$ cat config.mk
export PLATFORM = ihp-sg13g2
export DESIGN_NAME = xadc_drp_scheduler
export DESIGN_NICKNAME = d
export VERILOG_FILES = /design/src/rtl/xadc_ctrl_pkg.sv /design/src/rtl/xadc_drp_scheduler_oc_detector.sv /design/src/rtl/xadc_drp_scheduler.sv
export SDC_FILE = /design/constraint.sdc
export NUM_CORES = 1
export LEC_CHECK = 0
export ABC_CLOCK_PERIOD_IN_PS = 1840
export BUFFER_PORTS_ARGS = -buffer_cell sg13g2_buf_2
export CORE_MARGIN = 24
export CORE_UTILIZATION = 57
export CTS_BUF_LIST = sg13g2_buf_4 sg13g2_buf_8
export DETAILED_ROUTE_END_ITERATION = 10
export PLACE_DENSITY = 0.84
export RECOVER_POWER = 25
export SLEW_MARGIN = 15
export SYNTH_ARGS = -nofsm -noshare
export SYNTH_HDL_FRONTEND = slang
export SYNTH_SLANG_ARGS = --single-unit
$ cat constraint.sdc
create_clock -name clk -period 1.84 [get_ports clk]
set_clock_uncertainty 0.2 [all_clocks]
set_input_delay 0.092 -clock clk [delete_from_list [all_inputs] [get_ports clk]]
set_output_delay 0.092 -clock clk [all_outputs]
set_load 0.1 [all_outputs]
$ cat src/rtl/xadc_ctrl_pkg.sv
`default_nettype none
// ============================================================================
//  Module   : xadc_ctrl_pkg
//  Purpose  : Shared types and constants for the XADC DRP read scheduler.
//             FSM state encoding, default channel DRP addresses, sample and
//             DRP address widths.
//  Revision : 1.0  initial release
// ============================================================================
package xadc_ctrl_pkg;

  localparam int unsigned SAMPLE_W   = 12;
  localparam int unsigned DRP_ADDR_W = 7;

  // VAUX6 and VAUX14 result registers.
  localparam logic [DRP_ADDR_W-1:0] DEF_CH_A_ADDR = 7'h16;
  localparam logic [DRP_ADDR_W-1:0] DEF_CH_B_ADDR = 7'h1E;

  typedef enum logic [1:0] {
    ST_IDLE = 2'd0,
    ST_REQ  = 2'd1,
    ST_WAIT = 2'd2,
    ST_CAPT = 2'd3
  } drp_state_e;

endpackage : xadc_ctrl_pkg
`default_nettype wire

$ cat src/rtl/xadc_drp_scheduler_oc_detector.sv
`default_nettype none
// ============================================================================
//  Module   : oc_detector
//  Purpose  : Debounced overcurrent flag with hysteresis for one channel.
//             Stepped once per new sample. While clear, TRIP_COUNT
//             consecutive samples >= OC_HI set the flag; while set,
//             TRIP_COUNT consecutive samples <= OC_LO clear it.
//  Ports    : clk, rst_n     clock, synchronous active-low reset
//             step_in        1 = sample_in is a new sample
//             sample_in      12-bit converted result
//             oc_out         registered overcurrent flag
//  Revision : 1.0  initial release
// ============================================================================
module oc_detector
  import xadc_ctrl_pkg::*;
#(
  parameter logic [SAMPLE_W-1:0] OC_HI      = 12'd3800,
  parameter logic [SAMPLE_W-1:0] OC_LO      = 12'd3500,
  parameter int unsigned         TRIP_COUNT = 4
) (
  input  logic                clk,
  input  logic                rst_n,
  input  logic                step_in,
  input  logic [SAMPLE_W-1:0] sample_in,
  output logic                oc_out
);

  localparam int unsigned CNT_W = $clog2(TRIP_COUNT + 1);

  logic [CNT_W-1:0] cnt_q, cnt_d;
  logic             flag_q, flag_d;
  logic             qualify;

  always_comb begin
    // Which threshold counts depends on the current flag: this is the hysteresis.
    qualify = flag_q ? (sample_in <= OC_LO) : (sample_in >= OC_HI);
    cnt_d   = cnt_q;
    flag_d  = flag_q;
    if (step_in) begin
      if (!qualify) begin
        cnt_d = '0;
      end else if (cnt_q == CNT_W'(TRIP_COUNT - 1)) begin
        // This sample is the TRIP_COUNT-th in a row.
        flag_d = ~flag_q;
        cnt_d  = '0;
      end else begin
        cnt_d = cnt_q + CNT_W'(1);
      end
    end
  end

  always_ff @(posedge clk) begin
    if (!rst_n) begin
      cnt_q  <= '0;
      flag_q <= 1'b0;
    end else begin
      cnt_q  <= cnt_d;
      flag_q <= flag_d;
    end
  end

  assign oc_out = flag_q;

endmodule : oc_detector
`default_nettype wire

$ cat src/rtl/xadc_drp_scheduler.sv
`default_nettype none
// ============================================================================
//  Module   : xadc_drp_scheduler
//  Purpose  : Issues one DRP read per XADC end-of-conversion for the two
//             motor current-sense channels, routes the 12-bit result to a
//             per-channel output, aborts reads whose drdy never arrives, and
//             derives debounced overcurrent flags.
//  Ports    : clk, rst_n              clock (= dclk), sync active-low reset
//             eoc_in, channel_in      XADC end-of-conversion and channel
//             drdy_in, do_in          DRP read handshake and data
//             den_out, daddr_out      DRP enable pulse and held address
//             dwe_out                 always 0 (read only)
//             sample_a/b, valid_a/b   per-channel result and update pulse
//             oc_a/b                  debounced overcurrent flags
//             err_timeout             pulse when a read is aborted
//  Revision : 1.0  initial release
// ============================================================================
module xadc_drp_scheduler
  import xadc_ctrl_pkg::*;
#(
  parameter logic [DRP_ADDR_W-1:0] CH_A_ADDR    = DEF_CH_A_ADDR,
  parameter logic [DRP_ADDR_W-1:0] CH_B_ADDR    = DEF_CH_B_ADDR,
  parameter int unsigned           DRDY_TIMEOUT = 64,
  parameter logic [SAMPLE_W-1:0]   OC_HI        = 12'd3800,
  parameter logic [SAMPLE_W-1:0]   OC_LO        = 12'd3500,
  parameter int unsigned           TRIP_COUNT   = 4
) (
  input  logic                  clk,
  input  logic                  rst_n,
  input  logic                  eoc_in,
  input  logic [4:0]            channel_in,
  input  logic                  drdy_in,
  input  logic [15:0]           do_in,
  output logic                  den_out,
  output logic [DRP_ADDR_W-1:0] daddr_out,
  output logic                  dwe_out,
  output logic [SAMPLE_W-1:0]   sample_a,
  output logic [SAMPLE_W-1:0]   sample_b,
  output logic                  valid_a,
  output logic                  valid_b,
  output logic                  oc_a,
  output logic                  oc_b,
  output logic                  err_timeout
);

  localparam int unsigned TMO_W = $clog2(DRDY_TIMEOUT);

  drp_state_e            state_q, state_d;
  logic [DRP_ADDR_W-1:0] addr_q, addr_d;
  logic                  pend_q, pend_d;
  logic [DRP_ADDR_W-1:0] pend_addr_q, pend_addr_d;
  logic [TMO_W-1:0]      tmo_cnt_q, tmo_cnt_d;
  logic                  den_q, den_d;
  logic                  err_q, err_d;
  logic                  valid_a_q, valid_a_d;
  logic                  valid_b_q, valid_b_d;
  logic [SAMPLE_W-1:0]   sample_a_q, sample_a_d;
  logic [SAMPLE_W-1:0]   sample_b_q, sample_b_d;

  logic [DRP_ADDR_W-1:0] eoc_addr;
  logic                  eoc_cfg;
  logic                  unused_do_lsbs;

  assign eoc_addr       = {2'b00, channel_in};
  assign eoc_cfg        = eoc_in && ((eoc_addr == CH_A_ADDR) || (eoc_addr == CH_B_ADDR));
  // The XADC result is left-justified; the low nibble carries no data.
  assign unused_do_lsbs = ^do_in[3:0];

  always_comb begin
    state_d     = state_q;
    addr_d      = addr_q;
    pend_d      = pend_q;
    pend_addr_d = pend_addr_q;
    tmo_cnt_d   = tmo_cnt_q;
    sample_a_d  = sample_a_q;
    sample_b_d  = sample_b_q;
    den_d       = 1'b0;
    err_d       = 1'b0;
    valid_a_d   = 1'b0;
    valid_b_d   = 1'b0;

    unique case (state_q)
      ST_IDLE: begin
        if (pend_q) begin
          addr_d    = pend_addr_q;
          pend_d    = 1'b0;
          state_d   = ST_REQ;
          den_d     = 1'b1;
          tmo_cnt_d = '0;
        end else if (eoc_cfg) begin
          addr_d    = eoc_addr;
          state_d   = ST_REQ;
          den_d     = 1'b1;
          tmo_cnt_d = '0;
        end
      end
      ST_REQ: begin
        // The timeout count runs from the den cycle so the abort lands
        // exactly DRDY_TIMEOUT cycles after den_out.
        state_d   = ST_WAIT;
        tmo_cnt_d = tmo_cnt_q + TMO_W'(1);
      end
      ST_WAIT: begin
        if (drdy_in) begin
          // Outputs are written on this edge so they appear one cycle after
          // drdy; CAPT is the turnaround cycle back to IDLE.
          state_d = ST_CAPT;
          if (addr_q == CH_A_ADDR) begin
            sample_a_d = do_in[15:4];
            valid_a_d  = 1'b1;
          end else begin
            sample_b_d = do_in[15:4];
            valid_b_d  = 1'b1;
          end
        end else if (tmo_cnt_q == TMO_W'(DRDY_TIMEOUT - 1)) begin
          err_d   = 1'b1;
          state_d = ST_IDLE;
        end else begin
          tmo_cnt_d = tmo_cnt_q + TMO_W'(1);
        end
      end
      ST_CAPT: begin
        state_d = ST_IDLE;
      end
      default: begin
        state_d = ST_IDLE;
      end
    endcase

    // A configured eoc that cannot start a read now is parked; the newest
    // one wins. This includes IDLE while a pending read is being launched.
    if (eoc_cfg && ((state_q != ST_IDLE) || pend_q)) begin
      pend_d      = 1'b1;
      pend_addr_d = eoc_addr;
    end
  end

  always_ff @(posedge clk) begin
    if (!rst_n) begin
      state_q     <= ST_IDLE;
      addr_q      <= CH_A_ADDR;
      pend_q      <= 1'b0;
      pend_addr_q <= CH_A_ADDR;
      tmo_cnt_q   <= '0;
      den_q       <= 1'b0;
      err_q       <= 1'b0;
      valid_a_q   <= 1'b0;
      valid_b_q   <= 1'b0;
      sample_a_q  <= '0;
      sample_b_q  <= '0;
    end else begin
      state_q     <= state_d;
      addr_q      <= addr_d;
      pend_q      <= pend_d;
      pend_addr_q <= pend_addr_d;
      tmo_cnt_q   <= tmo_cnt_d;
      den_q       <= den_d;
      err_q       <= err_d;
      valid_a_q   <= valid_a_d;
      valid_b_q   <= valid_b_d;
      sample_a_q  <= sample_a_d;
      sample_b_q  <= sample_b_d;
    end
  end

  // Detectors step on the same edge that loads the sample, so oc_* moves
  // together with the valid_* pulse.
  oc_detector #(
    .OC_HI      (OC_HI),
    .OC_LO      (OC_LO),
    .TRIP_COUNT (TRIP_COUNT)
  ) u_oc_a (
    .clk       (clk),
    .rst_n     (rst_n),
    .step_in   (valid_a_d),
    .sample_in (do_in[15:4]),
    .oc_out    (oc_a)
  );

  oc_detector #(
    .OC_HI      (OC_HI),
    .OC_LO      (OC_LO),
    .TRIP_COUNT (TRIP_COUNT)
  ) u_oc_b (
    .clk       (clk),
    .rst_n     (rst_n),
    .step_in   (valid_b_d),
    .sample_in (do_in[15:4]),
    .oc_out    (oc_b)
  );

  assign den_out     = den_q;
  assign daddr_out   = addr_q;
  assign dwe_out     = 1'b0;
  assign sample_a    = sample_a_q;
  assign sample_b    = sample_b_q;
  assign valid_a     = valid_a_q;
  assign valid_b     = valid_b_q;
  assign err_timeout = err_q;

endmodule : xadc_drp_scheduler
`default_nettype wire

==> impl_metrics.ini, run 1 <==
[global_routing]
gr-total-overflow = 0
grt_pass1_vias = 2531
grt_pass1_wl_mm = 15.7
grt_usage = 0.0696
grt_max_degree = 9
antenna_found_initial = 0

[synth]
ys_types = 30
avgSynthCellArea_um2 = 16.0
seq_area_frac_synth = 0.543
netlist_instances = 310
yosysWarnings = 1
synth_top_flop_cell = dfrbpq_1
netlist_area_mm2 = 0.00496
synth-seq-cells = 55

[timing]
drv_fanout = 0
worstMarginPinSlew_ns = 0.436
fin_setup_tns_ns = 0
max_freq_mhz = 608
slew_headroom = 0.826
slew_viol_final = 0
post-route-min-period_ns = 1.64
post-route-period-util = 0.894
setup_viol = 0
rsz0062_at_grt = no
hold_viol = 0

[die]
ioPinCount = 63
start_util = 0.588
dieWidth_um = 141
die_area_mm2 = 0.0200
rows = 24
die_h_um = 141
core_mm2 = 0.00845
taps = 0

[critical_path]
crit_arrival_ns = 1.55
crit_path_end_kind = flip-flop
reg2reg_to = sample_b[4]
worstRegToRegCells = 5
worst-path-buf-inv = 3
crit_fanout = 8
reg2reg_from = state_q[1]
critical-path-top-delay-family = simple AND/OR/NAND/NOR gates
startpoint_type = primary input
path_class = in -> reg
critPathSlowestCell = nor2_1
rrSetupSlack_ns = 0.21
max_stage_delay_ns = 0.39
crit_top_cell = buf_2
crit_chain = dlygate4sd3_1, buf_2, nand3b_1, nor2_1, buf_2, nand2_1, a21oi_1
critical_path_required_ns = 1.75

[placement]
gp_congestion = 0.510
dp_hpwl_mm = 7.46
port_buffers = 55
place_area_mm2 = 0.00581

[layout]
stdcell_area_mm2 = 0.00618
final.fill_count = 438
antenna_cells = 0
ff_latch_area_mm2 = 0.00269
multiInputGateArea_mm2 = 0.00205
drive_gt1_frac = 0.106
areaGrowthSynthToFinish_pct = 24.5
nets = 471

[cts]
clkTransAtPathRegs_ns = 0.05
post-cts-setup-buffers = 0
cts-htree-levels = 3
cts_root_buf = buf_4
cts_sinks = 55
cts_resized = 0
cts_buffer_depth = 2
cts_tree = built
clk_latency_ns = 0.23
cts_made_buffers = 9

[drt]
routedWlPerCell_um = 22.2
drc = 0
via_per_inst = 5.62
drt_wl_total_mm = 9.89
first_pass_iters = 4
postRouteAntennaNets = 0
vias = 2499
drtIter0Drc = 203

[pwr]
powerDensity_mw_per_mm2 = 348
vdd_drop_max_v = 0.00494
power_leakage_nw = 163

[min_path]
hold_start = channel_in[1]
hold_class = in -> reg
hold_depth = 6
hold_path_end = pend_q

[outcome]
status = complete, no violations

[flow_run]
maxCapViolations = 0
==> worst register-to-register path, stage by stage, from the launching register on <==
cell and delay (ns):
dfrbpq_1 0.26, nand3b_1 0.30, nor2_1 0.39, buf_2 0.21, nand2_1 0.07, a21oi_1 0.07
==> logic make-up (layout without fill, tap and decap cells) <==
| group | after synthesis | after routing | synth area share |
|---|---|---|---|
| simple gates | 155 | 155 | 0.268 |
| buf+inv | 25 | 104 | 0.0420 |
| mux | 3 | 3 | 0.0110 |
| other cells | 2 | 58 | 0.00292 |
| compound gates | 70 | 70 | 0.133 |
| flops | 55 | 55 | 0.543 |
==> worst max path at each step <==
stage,cells after the start,end,from
floorplan,7,sample_b[3],daddr_out[1]
global placement,5,sample_b[5],state_q[1]
detailed placement,5,sample_b[5],state_q[1]
CTS,7,sample_b[7],drdy_in
global route,5,sample_b[3],state_q[1]
finish,7,sample_b[4],drdy_in
==> routing by layer <==
layer   track usage  up-vias  wire [um]
Metal1            -     1304          -
Metal2        0.185     1114       5270
Metal3        0.100       81       4080
Metal4      0.00375        0        540
Metal5            0        -          0
==> cell usage in the layout, fill, tap and decap left out, types with 3 or more instances in the layout <==
master	synthesis	routed
nand3_1	13	13
or2_1	7	7
inv_1	9	10
buf_1	8	33
mux2_1	3	3
tielo	1	3
buf_4	0	9
dlygate4sd3_1	0	17
nand3b_1	6	6
o21ai_1	24	24
nand2_1	67	67
nor2_1	21	21
buf_2	6	35
tiehi	1	55
nand4_1	3	3
nand2b_1	4	4
a21o_1	3	3
a21oi_1	39	39
and2_1	9	9
nor2b_1	3	3
nor4_1	4	4
or3_1	5	5
nor3_1	6	6
dfrbpq_1	55	55
==> per-stage QoR <==
stage,hold WS (ns),instances,power (W),setup slack [ns],utilization
finish,0.0364,445,0.00215,0.196,0.732
global route,0.0430,445,0.00221,0.0579,0.732
CTS,0.0232,445,0.00216,0.210,0.736
detailed placement,0.0683,418,0.00172,0.248,0.688
global placement,0.0651,418,0.00172,0.303,0.688
floorplan,-0.0473,366,0.00169,0.278,-
==> flip-flops by register name, summed over array words and instances, names as in the netlist <==
register / flops
valid_b: 1
err_timeout: 1
pend_addr_q: 5
u_oc_a.oc_out: 1
u_oc_b.cnt_q: 3
sample_b: 12
daddr_out: 5
u_oc_a.cnt_q: 3
state_q: 2
den_out: 1
sample_a: 12
tmo_cnt_q: 6
valid_a: 1
pend_q: 1
u_oc_b.oc_out: 1
==> repair_timing <==
item	CTS	global route
endpoints found under the setup margin	0	0
hold endpoints to repair	32	0
hold buffers	17	0
==> synth_stat cells, types with 4 or more instances <==
cell | number | area share
a21oi_1 | 39 | 0.071
o21ai_1 | 24 | 0.044
buf_2 | 6 | 0.011
and2_1 | 9 | 0.016
nor3_1 | 6 | 0.011
nand2b_1 | 4 | 0.0073
or3_1 | 5 | 0.013
nand3_1 | 13 | 0.024
buf_1 | 8 | 0.012
nor4_1 | 4 | 0.0088
dfrbpq_1 | 55 | 0.54
inv_1 | 9 | 0.0099
nand3b_1 | 6 | 0.015
or2_1 | 7 | 0.013
nand2_1 | 67 | 0.098
nor2_1 | 21 | 0.031
==> final cells by class <==
class | instances | area share
clock inverters | 1 | 0.000881
repair buffers | 85 | 0.135
tie cells | 58 | 0.0681
flip-flops and latches | 55 | 0.436
multi-input cells | 228 | 0.331
inverters | 9 | 0.00792
clock buffers | 9 | 0.0211
==> report_power, final <==
part           switching, W  internal, W  total (W)
clock network      0.000246     0.000182   0.000428
logic             0.0000801    0.0000435   0.000124
registers        0.00000245      0.00160    0.00160
(Power assumes the default switching activity.)
==> run 2, diff against run 1 <==
- REMOVE_ABC_BUFFERS: unset -> 1
==> impl_metrics.ini, run 2 (synthesized netlist as in run 1, its figures left out) <==
[drt]
via_per_inst = 5.46
postRouteAntennaNets = 0
routedWlPerCell_um = 21.7
vias = 2429
first_pass_iters = 4
drt_wl_total_mm = 9.67
drc = 0
drtIter0Drc = 199

[global_routing]
gr-total-overflow = 0
antenna_found_initial = 0
grt_pass1_vias = 2479
grt_usage = 0.0686
grt_max_degree = 9
grt_pass1_wl_mm = 15.5

[timing]
fin_setup_tns_ns = 0
worstMarginPinSlew_ns = 0.439
setup_slack_ns = 0.267
drv_fanout = 0
slew_viol_final = 0
slew_headroom = 0.825
rsz0062_at_grt = no
setup_viol = 0
post-route-min-period_ns = 1.57
post-route-period-util = 0.855
max_freq_mhz = 636
hold_viol = 0

[cts]
clk_latency_ns = 0.24
post-cts-setup-buffers = 0
cts_resized = 0
clkTransAtPathRegs_ns = 0.05
cts_made_buffers = 9
cts_buffer_depth = 2
cts_tree = built
cts-htree-levels = 3
cts_sinks = 55
cts_root_buf = buf_4

[critical_path]
worst-path-buf-inv = 3
critical-path-top-delay-family = simple AND/OR/NAND/NOR gates
critPathSlowestCell = nor2_1
crit_arrival_ns = 1.48
path_class = in -> reg
max_stage_delay_ns = 0.38
startpoint_type = primary input
crit_path_end_kind = flip-flop
crit_fanout = 8
crit_chain = dlygate4sd3_1, buf_2, nand3b_1, nor2_1, buf_8, nand2_1, a21oi_1
critical_path_required_ns = 1.75

[layout]
drive_gt1_frac = 0.103
stdcell_area_mm2 = 0.00619
instances_no_fill = 445
nets = 471
final.fill_count = 409
antenna_cells = 0
most-common-layout-cells = nand2_1, dfrbpq_1, tiehi, a21oi_1, buf_1
areaGrowthSynthToFinish_pct = 24.8
final_common_cell = nand2_1

[placement]
dp_slack_ns = 0.306
dp_hpwl_mm = 7.51
place_area_mm2 = 0.00582
placed_cells = 418
port_buffers = 55
gp_congestion = 0.520

[die]
die_area_mm2 = 0.0200
dieWidth_um = 141
rows = 24
core_mm2 = 0.00845
ioPinCount = 63
start_util = 0.588
taps = 0
die_h_um = 141

[pwr]
total_power_w = 0.00215
powerDensity_mw_per_mm2 = 348
vdd_drop_max_v = 0.00672
power_leakage_nw = 169

[min_path]
hold_class = in -> reg

[flow_run]
maxCapViolations = 0

[outcome]
status = complete, no violations
## run 2: what timing repair did
item                       in CTS  in global routing
hold buffers                   17                  0
setup endpoints to repair       0                  0
hold endpoints to repair       37                  0
## run 2: per-stage QoR
stage          hold slack, ns  utilization
2_1_floorplan         -0.0473            -
3_3_place_gp           0.0617        0.689
3_5_place_dp           0.0620        0.689
4_1_cts                0.0146        0.738
5_1_grt                0.0647        0.733
6_report               0.0473        0.733
## run 2: final timing paths
path,from,to,slack [ns],depth (start not counted)
max,drdy_in,sample_b[5],0.27,7
min reg2reg,pend_addr_q[0],pend_addr_q[0],0.08,2
min,channel_in[1],state_q[0],0.05,6
max reg2reg,state_q[1],sample_b[5],0.28,5
## run 2: final cells by class
cell class                      instances  area, um^2  share of cell area
Clock buffer                            9         131              0.0211
Clock inverter                          1        5.44            0.000879
Inverter                                9        49.0             0.00791
Multi-Input combinational cell        228        2050               0.330
Sequential cell                        55        2690               0.435
Tie cell                               58         421              0.0680
Timing Repair Buffer                   85         847               0.137
## run 2: worst register-to-register path, stage delays in order, from the launching register on
cell and delay, ns:
dfrbpq_1 0.27, nand3b_1 0.29, nor2_1 0.38, buf_8 0.17, nand2_1 0.06, a21oi_1 0.07
## run 2: per-layer routing
layer | routed length (um) | vias up | track usage
Metal1 | - | 1303 | -
Metal2 | 5620 | 1088 | 0.189
Metal3 | 3890 | 38 | 0.0966
Metal4 | 164 | 0 | 0
Metal5 | 0 | - | 0
## run 2: power by group
part / internal (W) / switching, W
logic: 0.0000435 / 0.0000798
registers: 0.00160 / 0.00000264
clock network: 0.000182 / 0.000249
==> run 3, diff against run 2 <==
- ABC_CLOCK_PERIOD_IN_PS: 1840 -> 1500
- CORE_UTILIZATION: 57 -> 44
- PLACE_DENSITY: 0.84 -> 0.67
- clock period: 1.84 -> 1.5 ns (I/O delays scaled with it)
==> impl_metrics.ini, run 3 (synthesized netlist as in run 1, its figures left out) <==
[outcome]
status = complete, no violations

[timing]
post-route-min-period_ns = 1.41
max_freq_mhz = 707
drv_fanout = 0
post-route-period-util = 0.943
slew_headroom = 0.826
rsz0062_at_grt = no
setup_viol = 0
hold_viol = 0
slew_viol_final = 0
worstMarginPinSlew_ns = 0.436
fin_setup_tns_ns = 0

[global_routing]
gr-total-overflow = 0
grt_usage = 0.0584
antenna_found_initial = 0
grt_max_degree = 9
grt_pass1_vias = 2498
grt_pass1_wl_mm = 15.9

[min_path]
hold_class = in -> reg

[drt]
drtIter0Drc = 246
vias = 2492
postRouteAntennaNets = 0
drc = 0
routedWlPerCell_um = 21.9
first_pass_iters = 4
drt_wl_total_mm = 10.1
via_per_inst = 5.38

[flow_run]
maxCapViolations = 0

[pwr]
internal_power_w = 0.00224
power_leakage_nw = 303
p_seq_frac = 0.740
combPwrFrac = 0.060
switchingPower_w = 0.000410
vdd_drop_max_v = 0.00808
p_sw_frac = 0.155
pwr-share-clk = 0.200
total_power_w = 0.00265
powerDensity_mw_per_mm2 = 419

[cts]
cts_sinks = 55
cts-htree-levels = 3
cts_root_buf = buf_4
clk_latency_ns = 0.23
cts_made_buffers = 9
cts_tree = built
clkTransAtPathRegs_ns = 0.05
cts_resized = 0
cts_buffer_depth = 2

[layout]
final_common_cell = nand2_1
nets = 489
drive_gt1_frac = 0.110
most-common-layout-cells = nand2_1, dfrbpq_1, tiehi, buf_1, a21oi_1
antenna_cells = 0
areaGrowthSynthToFinish_pct = 27.4
fin_util = 0.584

[placement]
dp_hpwl_mm = 7.67
port_buffers = 55
gp_congestion = 0.553

[die]
rows = 27
dieWidth_um = 154
die_h_um = 154
die_area_mm2 = 0.0238
taps = 0
core_mm2 = 0.0108
ioPinCount = 63
start_util = 0.459

[critical_path]
critPathSlowestCell = dlygate4sd3_1
path_class = in -> reg
crit_arrival_ns = 1.33
crit_fanout = 8
crit_path_end_kind = flip-flop
max_stage_delay_ns = 0.35
critical_path_required_ns = 1.42
startpoint_type = primary input
crit_chain = dlygate4sd3_1, buf_2, nand3b_1, or3_1, buf_1, nand2_1, a21oi_1
## run 3: path summary, 6_finish.rpt
path / cells after the start / to / startpoint / slack [ns]
worst max-delay path: 7 / sample_a[7] / drdy_in / 0.09
worst max register to register: 5 / sample_a[7] / state_q[0] / 0.13
worst min register to register: 2 / pend_addr_q[0] / pend_addr_q[0] / 0.08
worst min-delay path: 6 / pend_q / channel_in[1] / 0.03
## run 3: routing by layer
layer | vias up | track usage | part of all wire | wire length (um)
Metal1 | 1345 | - | - | -
Metal2 | 1114 | 0.148 | 0.54 | 5430
Metal3 | 33 | 0.0923 | 0.45 | 4580
Metal4 | 0 | 0 | 0.011 | 115
Metal5 | - | 0 | 0 | 0
## run 3: cell type report
type	instances	area, um^2
clock buffer	9	131
clock inverter	1	5.44
fill	619	4500
inverter	9	49.0
multi-input combinational	228	2050
sequential	55	2690
tie	58	421
timing repair buffer	103	978
## run 3: stage by stage
stage	worst slack, ns	std cells	hold slack (ns)	instance area [um^2]
2_1_floorplan	-0.180	350	-0.0643	5210
3_3_place_gp	0.146	425	0.0639	5860
3_5_place_dp	0.0998	425	0.0717	5860
4_1_cts	0.0510	452	0.0239	6270
5_1_grt	0.00312	463	0.0371	6330
6_report	0.0854	463	0.0280	6330
## run 3: what timing repair did
item                                    CTS  global route
hold buffers                             17             0
hold endpoints to repair                 41             0
setup buffers                             0            11
endpoints found under the setup margin    0            18
## run 3: power groups by stage
| stage | clock network (W) | registers (W) | logic, W |
|---|---|---|---|
| floorplan | 0 | 0.00200 | 0.0000604 |
| global placement | 0 | 0.00199 | 0.000125 |
| detailed placement | 0 | 0.00199 | 0.000126 |
| CTS | 0.000549 | 0.00196 | 0.000152 |
| global route | 0.000606 | 0.00196 | 0.000174 |
| finish | 0.000529 | 0.00196 | 0.000159 |
## run 3: critical path, delay by kind of cell
kind | cells | cell delay (ns)
compound gates | 1 | 0.07
simple gates | 3 | 0.55
buf+inv | 3 | 0.64
